--- src/rtl/tt_uart_tx.sv ---
// tt_uart_tx: 8N1 UART transmitter fed by a small byte FIFO.
// Define TT_UART_TX_PARITY_EN to insert a parity bit after the data bits.
module tt_uart_tx #(
   parameter int CLKS_PER_BIT = 434,
   parameter int FIFO_DEPTH   = 4
) (
   input  logic                        clk_i,
   input  logic                        rst_ni,
   input  logic [7:0]                  data_i,
   input  logic                        valid_i,
   output logic                        ready_o,
   input  logic                        parity_odd_i,
   output logic                        tx_o,
   output logic                        busy_o,
   output logic [$clog2(FIFO_DEPTH):0] fifo_count_o
);

   localparam int AW = $clog2(FIFO_DEPTH);
   localparam int CW = $clog2(CLKS_PER_BIT);
   localparam logic [CW-1:0] BIT_LAST = CW'(CLKS_PER_BIT - 1);
   localparam logic [AW:0]   FULL     = (AW+1)'(FIFO_DEPTH);

`ifdef TT_UART_TX_PARITY_EN
   typedef enum logic [2:0] {
      S_IDLE, S_START, S_DATA, S_PARITY, S_STOP
   } state_t;
`else
   typedef enum logic [1:0] {
      S_IDLE, S_START, S_DATA, S_STOP
   } state_t;
`endif

   state_t         state_q, state_d;
   logic [CW-1:0]  cnt_q;
   logic [2:0]     bit_q;
   logic [7:0]     shift_q;
   logic [7:0]     mem [FIFO_DEPTH];
   logic [AW-1:0]  wr_q, rd_q;
   logic [AW:0]    count_q;
   logic           tx_d;
   logic           pop;
   logic           push;
   logic           nempty;
   logic           bit_end;
   logic           last_data;

   assign ready_o      = (count_q != FULL);
   assign fifo_count_o = count_q;
   assign busy_o       = (state_q != S_IDLE);
   assign push         = valid_i && ready_o;
   assign nempty       = (count_q != '0);
   assign bit_end      = (cnt_q == BIT_LAST);
   assign last_data    = (bit_q == 3'd7);

`ifdef TT_UART_TX_PARITY_EN
   logic par_q;

   always_ff @(posedge clk_i) begin
      if (!rst_ni) begin
         par_q <= 1'b0;
      end else if (pop) begin
         par_q <= ^mem[rd_q] ^ parity_odd_i;
      end
   end
`else
   logic unused_parity;
   assign unused_parity = parity_odd_i;
`endif

   // state register
   always_ff @(posedge clk_i) begin
      if (!rst_ni) begin
         state_q <= S_IDLE;
      end else begin
         state_q <= state_d;
      end
   end

   // next-state logic
   always_comb begin
      state_d = state_q;
      unique case (state_q)
         S_IDLE: begin
            if (nempty) state_d = S_START;
         end
         S_START: begin
            if (bit_end) state_d = S_DATA;
         end
         S_DATA: begin
`ifdef TT_UART_TX_PARITY_EN
            if (bit_end && last_data) state_d = S_PARITY;
         end
         S_PARITY: begin
            if (bit_end) state_d = S_STOP;
`else
            if (bit_end && last_data) state_d = S_STOP;
`endif
         end
         S_STOP: begin
            if (bit_end) state_d = nempty ? S_START : S_IDLE;
         end
         default: state_d = S_IDLE;
      endcase
   end

   // output logic: next line level and FIFO pop
   always_comb begin
      tx_d = tx_o;
      pop  = 1'b0;
      unique case (state_q)
         S_IDLE: begin
            pop  = nempty;
            tx_d = !nempty;
         end
         S_START: begin
            if (bit_end) tx_d = shift_q[0];
         end
         S_DATA: begin
            if (bit_end) begin
`ifdef TT_UART_TX_PARITY_EN
               tx_d = last_data ? par_q : shift_q[1];
`else
               tx_d = last_data ? 1'b1 : shift_q[1];
`endif
            end
         end
`ifdef TT_UART_TX_PARITY_EN
         S_PARITY: begin
            if (bit_end) tx_d = 1'b1;
         end
`endif
         S_STOP: begin
            if (bit_end) begin
               pop  = nempty;
               tx_d = !nempty;
            end
         end
         default: tx_d = 1'b1;
      endcase
   end

   always_ff @(posedge clk_i) begin
      if (!rst_ni) begin
         tx_o    <= 1'b1;
         cnt_q   <= '0;
         bit_q   <= '0;
         shift_q <= '0;
      end else begin
         tx_o <= tx_d;
         if (state_q == S_IDLE || bit_end) begin
            cnt_q <= '0;
         end else begin
            cnt_q <= cnt_q + CW'(1);
         end
         if (pop) begin
            bit_q   <= '0;
            shift_q <= mem[rd_q];
         end else if (state_q == S_DATA && bit_end) begin
            bit_q   <= bit_q + 3'd1;
            shift_q <= {1'b0, shift_q[7:1]};
         end
      end
   end

   // pointers wrap naturally since the depth is a power of two
   always_ff @(posedge clk_i) begin
      if (!rst_ni) begin
         wr_q    <= '0;
         rd_q    <= '0;
         count_q <= '0;
      end else begin
         if (push) wr_q <= wr_q + AW'(1);
         if (pop)  rd_q <= rd_q + AW'(1);
         if (push && !pop) begin
            count_q <= count_q + (AW+1)'(1);
         end else if (pop && !push) begin
            count_q <= count_q - (AW+1)'(1);
         end
      end
   end

   always_ff @(posedge clk_i) begin
      if (push) mem[wr_q] <= data_i;
   end

endmodule

--- config.mk ---
export PLATFORM = ihp-sg13g2
export DESIGN_NAME = tt_uart_tx
export DESIGN_NICKNAME = d
export VERILOG_FILES = /design/src/rtl/tt_uart_tx.sv
export SDC_FILE = /design/constraint.sdc
export NUM_CORES = 1
export LEC_CHECK = 0
export BUFFER_PORTS_ARGS = -buffer_cell sg13g2_buf_2
export CAP_MARGIN = 15
export CELL_PAD_IN_SITES_DETAIL_PLACEMENT = 0
export CELL_PAD_IN_SITES_GLOBAL_PLACEMENT = 2
export CORE_MARGIN = 25
export CORE_UTILIZATION = 44
export CTS_CLUSTER_SIZE = 7
export DETAILED_ROUTE_END_ITERATION = 7
export PLACE_DENSITY = 0.89
export SLEW_MARGIN = 20
export SYNTH_ARGS = -nofsm -noshare
export SYNTH_HDL_FRONTEND = slang
export SYNTH_SLANG_ARGS = --single-unit
--- constraint.sdc ---
create_clock -name clk_i -period 1.5 [get_ports clk_i]
set_input_delay 0.45 -clock clk_i [delete_from_list [all_inputs] [get_ports clk_i]]
set_output_delay 0.45 -clock clk_i [all_outputs]
set_load 0.03 [all_outputs]
Word-level counts from Yosys, hierarchy flattened
Memory sizes are Yosys's and may differ from the RTL's. A register that Yosys moved wholly into a read port is not among the register bits.
Cells that the tools add are included.
- register bits: 30
- bits in writable memories: 32
- output and inout port bits: 6
- memories kept: 1
- memories (name ; words ; width ; rd ports ; clocked after memory_dff ; wr ports ; line ; text):
    mem ; 4 ; 8 ; 1 ; 1 ; 1 ; 37 ; logic [7:0] mem [FIFO_DEPTH];
- add/subtract/negate cells: 6
- equal/unequal tests: 11
- multiplexer cells: 21
- bitwise logic cells: 1
- reductions and logical operators: 18
- operators with widths (operator ; count):
    $mux 8 ; 2
    $mux 2 ; 6
    $ne 2x2->1 const B ; 5
    $add 9x1->9 const B ; 1
    $eq 9x9->1 const B ; 1
    $mux 1 ; 8
    $pmux 2 s4 ; 1
    $add 3x1->3 const B ; 2
    $mux 3 ; 2
    $reduce_bool 2->1 ; 3
    $logic_and 1x1->1 ; 5
    $add 2x1->2 const B ; 2
    $eq 2x2->1 const B ; 2
    $pmux 1 s4 ; 1
    $reduce_and 4->1 ; 1
    $reduce_or 2->1 ; 2
    $eq 3x3->1 const B ; 1
    $logic_not 1->1 ; 3
    $ne 3x3->1 const B ; 1
    $reduce_and 3->1 ; 1
    $reduce_bool 3->1 ; 1
    $sub 3x1->3 const B ; 1
    $eq 2x1->1 const B ; 1
    $logic_not 2->1 ; 1
    other kinds (3) ; 3

Depth between registers and ports, before layout
Gate-level depths: netlist of the first run.
- depth in word-level cells: 6
- gate-level depth with buffers: 7

Worst setup path before layout of the first run
Ideal clock, no wire load.
- kind: in2reg
- start point: input port valid_i
- end point: memory mem[0][0]
- setup time: 0.122 ns
- arrival: 1.100 ns
- data required time: 1.378 ns
- path slack: 0.279 ns
- cell stages on the path: 5
- path buffers: 0
- cells stage by stage: inv_1 -> a21oi_2 -> inv_1 -> nor3_2 -> mux2_1
- word-level cells in the longest chain between the ends: 3
- RTL lines (element ; line ; text):
    from (decl) ; 10 ; input logic valid_i,
    $logic_and 1x1->1 ; 50 ; assign push = valid_i && ready_o;
    $mux 1 ; 183 ; if (push) mem[wr_q] <= data_i;
    $mux 1 (implied by the code) ; 183 ;
    to (decl) ; 37 ;
Every way passes these cells.

Final worst setup path of the first run
- start point: register count_q[0] (netlist: fifo_count_o[0])
- end point: output port ready_o
- word-level cells in the longest chain between the ends: 1
- RTL lines (element ; line ; text):
    from (decl) ; 39 ; logic [AW:0] count_q;
    from (signal assigned) ; 175 ; count_q <= count_q + (AW+1)'(1);
    from (signal assigned) ; 177 ; count_q <= count_q - (AW+1)'(1);
    $ne 3x3->1 ; 47 ; assign ready_o = (count_q != FULL);
    to (decl) ; 11 ; output logic ready_o,
Every way passes these cells.

==> run_results.csv, run 1 <==
group,metric,value,unit
cells_and_area,fillers,695,
sta,period_share,0.9133,
worst_setup_path,r2r_end,"shift_q[1]",
power,powerDensity,829.4,nW/µm²
worst_setup_path,cp.required,1.05,ns
clock_network,clk_path_buf_depth,2,
cells_and_area,multiInputGateArea,2239,µm²
clock_network,postCtsSetupBuffers,0,
run_status,violations,"fanout limit",
worst_setup_path,crit_path_end,"ready_o",
route,dr.pass1.iters,4,
die,ios,18,
placement,pre_cts_slack,0.1321,ns
yosys,synthFlopType,"dfrbpq_1",
clock_network,htreeDepth,4,
clock_network,clk_latency,0.33,ns
die,rows,29,
yosys,ys_seq_area_frac,0.5645,
route,vias_per_cell,5.642,
cells_and_area,drive_gt1_frac,0.1222,
route,routedLengthmetal2,4507,µm
worst_setup_path,worstPathMaxFanout,8,
route,finalWirelength,8373,µm
die,coreArea,12260,µm²
placement,io_buffers,16,
run_status,outcome,"finished, violations left",
yosys,synth_area_leaders,"dfrbpq_1 (56%), mux2_1 (11%), mux4_1 (5.5%)",
sta,holdWs,0.3070,ns
placement,routabilityCongestion,0.4719,
worst_setup_path,cp-startpoint,"fifo_count_o[0]",
worst_setup_path,crit_path_cell_trace,"buf_1 > nor2_2 > nand2_1 > buf_2",
sta,drv_fanout,1,
yosys,syn_area,5554,µm²
die,start_util,0.4530,
yosys,synth-seq-cells,64,
sta,slew_violations,0,
clock_network,cts_buffers,17,
worst_setup_path,reg2reg_depth,7,
global_route,grt_start_max_net_pins,17,
route,via_count,2031,
sta,max_slew_margin,0.8964,
route,drtIter0Drc,75,
global_route,grt_usage,0.04710,
yosys,synth_comb_area_leader,"multiplexers",
global_route,antenna_found_initial,0,
worst_setup_path,rrSetupSlack,0.20,ns
die,nWellTaps,0,
worst_setup_path,startpoint_type,"flop",
power,vdd_ir_drop_max,10.85,mV
cells_and_area,insertedDiodeCount,0,
power,leakage,385.9,nW
clock_network,cts_tree,"done",
yosys,synth_warnings,1,
hold_path,hold_path.class,"reg -> reg",
placement,dp_hpwl,6013,µm
yosys,synthCells,260,
yosys,synth_xor_area_frac,0.04182,
yosys,avgSynthCellArea,21.36,µm²
yosys,synth-simple-area-share,0.1330,
cells_and_area,seqCellArea,3135,µm²
cells_and_area,final_cell_mix,"dfrbpq_1 (64), tiehi (64), mux2_1 (35)",
cells_and_area,postLayoutCellArea,6555,µm²
global_route,gr-total-overflow,0,
sta,tns,0,ns
yosys,ys_types,32,
sta,fmax,0.7300,GHz
sta,finalSetupViolations,0,
global_route,grt_pass1_vias,2210,
sta,fin_ws,0.1301,ns
yosys,synth_compound_gate_area_share,0.05845,
worst_setup_path,criticalPathCategory,"reg -> out",
die,die-area,26360,µm²
worst_setup_path,slowest_delay,0.17,ns
sta,tightest_slew,0.2599,ns
cells_and_area,nets,374,
worst_setup_path,arrival,0.92,ns
sta,min_period,1.370,ns
yosys,synthMuxAreaShare,0.1692,
route,drc_errors,0,
run,cap_violations,0,
worst_setup_path,cp-end-kind,"output port",
clock_network,root_buffer,"buf_4",
clock_network,cts.sinks,64,
route,wl_metal3,3657,µm
worst_setup_path,timing.rr.start,"fifo_count_o[0]",
route,wl_metal4,208,µm
sta,skew,0.002192,ns
route,wire_per_inst,23.26,µm
die,die_h,162.4,µm
route,antenna_left,0,
yosys,yosys.area.top_type,"dfrbpq_1",
global_route,grt_pass1_wl,13810,µm
yosys,yosysTopAreaCellShare,0.5645,
clock_network,clk_pin_slew,0.03,ns
cells_and_area,syn_to_final_growth,18.03,%
placement,place_area,6160,µm²
sta,rsz0062_at_grt,"false",
worst_setup_path,critPathSlowestCell,"dfrbpq_1",
sta,hold_viol,0,
die,die_width,162.4,µm
-- critical path, delay by kind of cell, from the launching register on --
family        cells  cell delay (ns)
simple gates      2             0.16
buf+inv           2             0.26
flops             1             0.17
-- how the worst min path moves through the flow --
stage,startpoint,end,slack (ns),cells past startpoint
2_1_floorplan,shift_q[5],shift_q[5],0.28,2
3_3_place_gp,shift_q[5],shift_q[5],0.29,2
3_5_place_dp,shift_q[2],shift_q[2],0.30,2
4_1_cts,shift_q[2],shift_q[2],0.31,2
5_1_grt,rst_ni,tx_o,0.30,2
6_report,shift_q[5],shift_q[5],0.31,2
-- flip-flops by register name, indices dropped and copies added (netlist names), named ones only --
name          count
tx_o              1
wr_q              2
state_q           2
fifo_count_o      3
rd_q              2
cnt_q             9
shift_q           8
bit_q             3
mem              32
-- power breakdown --
group / internal [W] / switching [W]
sequential: 0.00294 / 0.000186
combinational: 0.000549 / 0.000498
clock: 0.000801 / 0.000464
total: 0.00429 / 0.00115
-- cell type report --
| cell class | count | share of cell area |
|---|---|---|
| Clock buffer | 17 | 0.05978 |
| Inverter | 10 | 0.008303 |
| Multi-Input combinational cell | 173 | 0.3415 |
| Sequential cell | 64 | 0.4783 |
| Tie cell | 64 | 0.07086 |
| Timing Repair Buffer | 32 | 0.04124 |
-- routing by layer --
metal	track usage	vias to the layer above	part of all wire
Metal5	0	-	0
Metal4	0	0	0.025
Metal3	0.07608	40	0.44
Metal2	0.1168	877	0.54
Metal1	-	1114	-
-- cell usage after synthesis, types with 2 or more instances --
library cell	number
dfrbpq_1	64
mux2_1	35
nor2_1	25
nand2_1	14
nand3_1	14
a21oi_1	12
inv_1	10
xnor2_1	10
mux4_1	8
buf_1	7
o21ai_1	7
and2_1	6
nand4_1	6
xor2_1	6
a22oi_1	5
or2_1	4
a221oi_1	3
nand2b_1	3
a21o_1	2
a21oi_2	2
and4_1	2
buf_2	2
buf_4	2
nand3b_1	2
nor3_2	2
-- cells by family (layout without fill, tap and decap cells) --
family                 after synthesis  count (layout)
flip-flops                          64              64
AND/OR/NAND/NOR                     83              83
buffers and inverters               22              59
other                                1              64
AO/OA/AOI/OAI                       31              31
XOR/XNOR                            16              16
multiplexers                        43              43
-- stage by stage --
stage	utilization	instances	total power (W)
2_1_floorplan	-	323	0.003932
3_3_place_gp	0.5024	343	0.004179
3_5_place_dp	0.5024	343	0.004200
4_1_cts	0.5344	360	0.005481
5_1_grt	0.5347	360	0.005713
6_report	0.5347	360	0.005437
-- timing repair --
action                                  in CTS  in global routing
endpoints found under the setup margin       0                  1
hold buffers                                 0                  0
gates resized for setup                      0                  1
Note: power is estimated with default switching activity, not from simulation.
==> run 2: changes to the inputs <==
--- a/config.mk
+++ b/config.mk
@@ -9,7 +9,7 @@
 export CAP_MARGIN = 15
 export CELL_PAD_IN_SITES_DETAIL_PLACEMENT = 0
 export CELL_PAD_IN_SITES_GLOBAL_PLACEMENT = 2
-export CORE_MARGIN = 25
+export CORE_MARGIN = 20
 export CORE_UTILIZATION = 44
 export CTS_CLUSTER_SIZE = 7
 export DETAILED_ROUTE_END_ITERATION = 7
==> run_results.csv, run 2 (same netlist as run 1, synthesis figures left out) <==
group,metric,value,unit
cells_and_area,reg_top3,"mem: 32 flops, cnt_q: 9 flops, shift_q: 8 flops",
hold_path,hold_path.class,"reg -> reg",
power,powerDensity,828.3,nW/µm²
die,die-area,23210,µm²
sta,finalSetupViolations,0,
die,start_util,0.4530,
worst_setup_path,reg2reg_depth,7,
sta,skew,0.005680,ns
cells_and_area,fillers,673,
power,vdd_ir_drop_max,8.132,mV
global_route,gr-total-overflow,0,
run_status,violations,"fanout limit",
clock_network,clk_latency,0.33,ns
power,leakage,390.2,nW
cells_and_area,insertedDiodeCount,0,
cells_and_area,drive_gt1_frac,0.1222,
hold_path,worstHoldPathCells,2,
route,drtIter0Drc,85,
run_status,outcome,"finished, violations left",
clock_network,cts.sinks,64,
sta,holdWs,0.3013,ns
route,vias_per_cell,5.581,
sta,tns,0,ns
route,wire_per_inst,22.43,µm
cells_and_area,final_cell_mix,"dfrbpq_1 (64), tiehi (64), mux2_1 (35)",
cells_and_area,nets,374,
route,via_count,2009,
route,antenna_left,0,
sta,hold_viol,0,
placement,pre_cts_slack,0.1458,ns
clock_network,clk_path_buf_depth,2,
clock_network,root_buffer,"buf_4",
worst_setup_path,arrival,0.96,ns
clock_network,cts_hold_buf,0,
worst_setup_path,criticalPathCategory,"reg -> out",
global_route,grt_usage,0.05161,
global_route,grt_pass1_wl,13510,µm
cells_and_area,largest_reg_flops,32,
die,nWellTaps,0,
global_route,grt_pass1_vias,2185,
power,power.total,0.005428,W
worst_setup_path,cp-end-kind,"output port",
worst_setup_path,path_buf_inv,2,
sta,tightest_slew,0.2763,ns
die,ios,18,
sta,max_slew_margin,0.8898,
placement,dp_cells,343,
sta,min_period,1.412,ns
clock_network,cts_buffers,17,
cells_and_area,largest_register,"mem",
worst_setup_path,cp.required,1.05,ns
worst_setup_path,crit_family,"buffers and inverters",
cells_and_area,syn_to_final_growth,18.00,%
worst_setup_path,cp_num_cells,4,
sta,period_share,0.9411,
clock_network,cts_tree,"done",
placement,dp_hpwl,5849,µm
route,finalWirelength,8076,µm
sta,fin_ws,0.08839,ns
route,dr.pass1.iters,4,
clock_network,clk_pin_slew,0.03,ns
sta,fmax,0.7084,GHz
route,drc_errors,0,
run,cap_violations,0,
worst_setup_path,crit_path_cell_trace,"buf_1 > nor2_1 > nand2_1 > buf_2",
worst_setup_path,startpoint_type,"flop",
die,rows,29,
cells_and_area,stdcell_count,360,
clock_network,postCtsSetupBuffers,0,
placement,io_buffers,16,
global_route,antenna_found_initial,0,
worst_setup_path,critPathSlowestCell,"dfrbpq_1",
die,die_width,152.4,µm
die,coreArea,12260,µm²
sta,rsz0062_at_grt,"false",
clock_network,htreeDepth,4,
sta,drv_fanout,1,
global_route,grt_start_max_net_pins,17,
worst_setup_path,slowest_delay,0.17,ns
die,die_h,152.4,µm
sta,slew_violations,0,
clock_network,cts_resized,0,
worst_setup_path,worstPathMaxFanout,8,
placement,routabilityCongestion,0.4872,
==> run 2: cell types whose count changed in the layout (fill, tap and decap cells not counted) <==
cell / delta
buf_1: -1
buf_2: +1
nor2_1: +1
nor2_2: -1
==> run 2: worst min-delay path: stages, from the launching register on <==
cell and delay, ns:
dfrbpq_1 0.17, nand3_1 0.04, a21oi_1 0.05
==> run 2: per-stage QoR <==
| step | utilization | instance area [µm²] |
|---|---|---|
| global route | 0.5346 | 6554 |
| CTS | 0.5346 | 6554 |
| finish | 0.5346 | 6554 |
| global placement | 0.5026 | 6162 |
| detailed placement | 0.5026 | 6162 |
| floorplan | - | 6011 |
==> run 2: path summary, 6_finish.rpt <==
| check | startpoint | endpoint | slack, ns |
|---|---|---|---|
| setup reg to reg | fifo_count_o[0] | shift_q[1] | 0.25 |
| hold reg to reg | shift_q[5] | shift_q[5] | 0.30 |
| hold / removal | shift_q[5] | shift_q[5] | 0.30 |
| setup / recovery | fifo_count_o[0] | ready_o | 0.09 |
==> run 2: cell type report <==
class	instances	area (µm²)	area share
multi-input cells	173	2235	0.3411
clock buffers	17	391.9	0.05980
flip-flops and latches	64	3135	0.4784
tie cells	64	464.5	0.07087
inverters	10	54.43	0.008306
repair buffers	32	272.2	0.04153
==> run 2: metal layers <==
metal   track usage  wire [µm]  up-vias
Metal4            0        128        2
Metal3      0.08057       3507       17
Metal5            0          6        -
Metal1            -          -     1120
Metal2       0.1319       4434      870
==> run 2: power by group <==
part           internal, W  total, W  switching [W]
clock network     0.000802   0.00127       0.000464
registers          0.00294   0.00312       0.000179
logic             0.000551   0.00104       0.000494
total              0.00429   0.00543        0.00114
==> run 3: changes to the inputs <==
--- a/config.mk
+++ b/config.mk
@@ -14,6 +14,7 @@
 export CTS_CLUSTER_SIZE = 7
 export DETAILED_ROUTE_END_ITERATION = 7
 export PLACE_DENSITY = 0.89
+export SETUP_SLACK_MARGIN = 0.15
 export SLEW_MARGIN = 20
 export SYNTH_ARGS = -nofsm -noshare
 export SYNTH_HDL_FRONTEND = slang
==> run_results.csv, run 3 (same netlist as run 1, synthesis figures left out) <==
group,metric,value,unit
clock_network,htreeDepth,4,
worst_setup_path,rrSetupSlack,0.27,ns
cells_and_area,syn_to_final_growth,19.37,%
sta,min_period,1.326,ns
cells_and_area,largest_register,"mem",
worst_setup_path,criticalPathCategory,"reg -> out",
route,dr.pass1.iters,4,
placement,pre_cts_slack,0.1458,ns
power,sequentialPowerShare,0.566,
die,die_h,152.4,µm
cells_and_area,fillers,672,
worst_setup_path,cp.required,1.05,ns
global_route,grt_usage,0.05173,
die,start_util,0.4530,
clock_network,cts.sinks,64,
sta,tightest_slew,0.2769,ns
cells_and_area,seqCellArea,3137,µm²
sta,max_slew_margin,0.8896,
worst_setup_path,r2r_end,"shift_q[1]",
sta,finalSetupViolations,0,
power,combPwrFrac,0.203,
clock_network,cts_hold_buf,0,
power,intPower,0.004345,W
route,via_count,2052,
power,swShare,0.2110,
route,wl_metal4,189,µm
worst_setup_path,cp-end-kind,"output port",
global_route,grt_pass1_wl,13540,µm
global_route,antenna_found_initial,0,
power,clkPwrFrac,0.230,
worst_setup_path,startpoint_type,"flop",
sta,holdWs,0.2997,ns
worst_setup_path,timing.rr.start,"fifo_count_o[2]",
power,p_sw,0.001162,W
clock_network,root_buffer,"buf_4",
die,coreArea,12260,µm²
sta,hold_viol,0,
route,drc_errors,0,
sta,tns,0,ns
global_route,grt_start_max_net_pins,17,
route,vias_per_cell,5.576,
power,leakage,386.1,nW
sta,period_share,0.8837,
cells_and_area,nets,382,
die,die_width,152.4,µm
placement,io_buffers,16,
cells_and_area,largest_reg_flops,32,
sta,fmax,0.7544,GHz
cells_and_area,reg_top3,"mem: 32 flops, cnt_q: 9 flops, shift_q: 8 flops",
clock_network,clk_latency,0.33,ns
sta,rsz0062_at_grt,"true",
die,ios,18,
global_route,gr-total-overflow,0,
worst_setup_path,arrival,0.88,ns
sta,fin_ws,0.1745,ns
power,powerDensity,830.8,nW/µm²
die,die-area,23210,µm²
cells_and_area,multiInputGateArea,2241,µm²
placement,dp_hpwl,5849,µm
power,vdd_ir_drop_max,9.938,mV
sta,slew_violations,0,
sta,drv_fanout,1,
hold_path,hold_path.class,"reg -> reg",
run,cap_violations,0,
clock_network,clk_path_buf_depth,2,
die,rows,29,
die,nWellTaps,0,
clock_network,cts_tree,"done",
route,wire_per_inst,22.24,µm
placement,routabilityCongestion,0.4872,
route,antenna_left,0,
cells_and_area,drive_gt1_frac,0.1359,
clock_network,clk_pin_slew,0.03,ns
cells_and_area,insertedDiodeCount,0,
worst_setup_path,reg2reg_depth,7,
cells_and_area,final_common_cell,"tiehi",
worst_setup_path,cp-startpoint,"fifo_count_o[0]",
global_route,grt_pass1_vias,2187,
clock_network,cts_buffers,17,
cells_and_area,final_cell_mix,"tiehi (64), dfrbpq_1 (63), mux2_1 (35)",
worst_setup_path,worstPathMaxFanout,8,
worst_setup_path,crit_path_end,"ready_o",
sta,skew,0.004431,ns
route,finalWirelength,8185,µm
run_status,violations,"fanout limit",
route,wl_metal3,3539,µm
route,routedLengthmetal2,4456,µm
run_status,outcome,"finished, violations left",
route,drtIter0Drc,84,
-- run 3: changes by cell type in the layout (fill, tap and decap cells not counted) --
cell	previous run	this run
a21o_2	0	1
dfrbpq_2	0	1
buf_2	22	24
nor2_1	25	24
a21o_1	2	1
buf_4	1	2
nor2_2	1	2
buf_1	10	15
dfrbpq_1	64	63
-- run 3: critical path, cell delays in order, from the launching register on --
cell and delay (ns):
dfrbpq_1 0.17, buf_2 0.11, nor2_2 0.09, nand2_1 0.07, buf_4 0.10
-- run 3: how the worst min path moves through the flow --
| stage | startpoint | to | slack, ns | cells past startpoint |
|---|---|---|---|---|
| 6_report | shift_q[5] | shift_q[5] | 0.30 | 2 |
| 5_1_grt | rst_ni | tx_o | 0.30 | 2 |
| 4_1_cts | rst_ni | tx_o | 0.30 | 2 |
| 3_5_place_dp | shift_q[5] | shift_q[5] | 0.29 | 2 |
| 3_3_place_gp | shift_q[5] | shift_q[5] | 0.29 | 2 |
| 2_1_floorplan | shift_q[5] | shift_q[5] | 0.28 | 2 |
-- run 3: layout make-up --
cell class	count	share of cell area
flip-flops and latches	64	0.4732
clock buffers	17	0.05911
multi-input cells	173	0.3380
tie cells	64	0.07006
repair buffers	40	0.05145
inverters	10	0.008210
-- run 3: routing by layer --
metal	global-route usage	part of all wire	vias to the layer above
Metal2	0.1329	0.54	890
Metal4	0	0.023	0
Metal3	0.08027	0.43	25
Metal5	0	0	-
Metal1	-	-	1137
-- run 3: timing repair --
| item | 4_1_cts | 5_1_grt |
|---|---|---|
| setup buffers | 0 | 8 |
| setup endpoints to repair | 1 | 8 |
| pin swaps | 0 | 1 |
| gates resized for setup | 4 | 2 |
-- run 3: through the flow --
| stage | area, µm² | instances | utilization | power [W] |
|---|---|---|---|---|
| floorplan | 6011 | 323 | - | 0.003932 |
| global placement | 6162 | 343 | 0.5026 | 0.004175 |
| detailed placement | 6162 | 343 | 0.5026 | 0.004200 |
| CTS | 6566 | 360 | 0.5356 | 0.005488 |
| global route | 6630 | 368 | 0.5408 | 0.005754 |
| finish | 6630 | 368 | 0.5408 | 0.005508 |
-- run 3: power by group through the flow --
stage | registers (W) | logic [W] | clock network, W
2_1_floorplan | 0.00311 | 0.000817 | 0
3_5_place_dp | 0.00315 | 0.00105 | 0
3_3_place_gp | 0.00313 | 0.00104 | 0
6_report | 0.00312 | 0.00112 | 0.00127
5_1_grt | 0.00316 | 0.00123 | 0.00136
4_1_cts | 0.00313 | 0.00107 | 0.00129
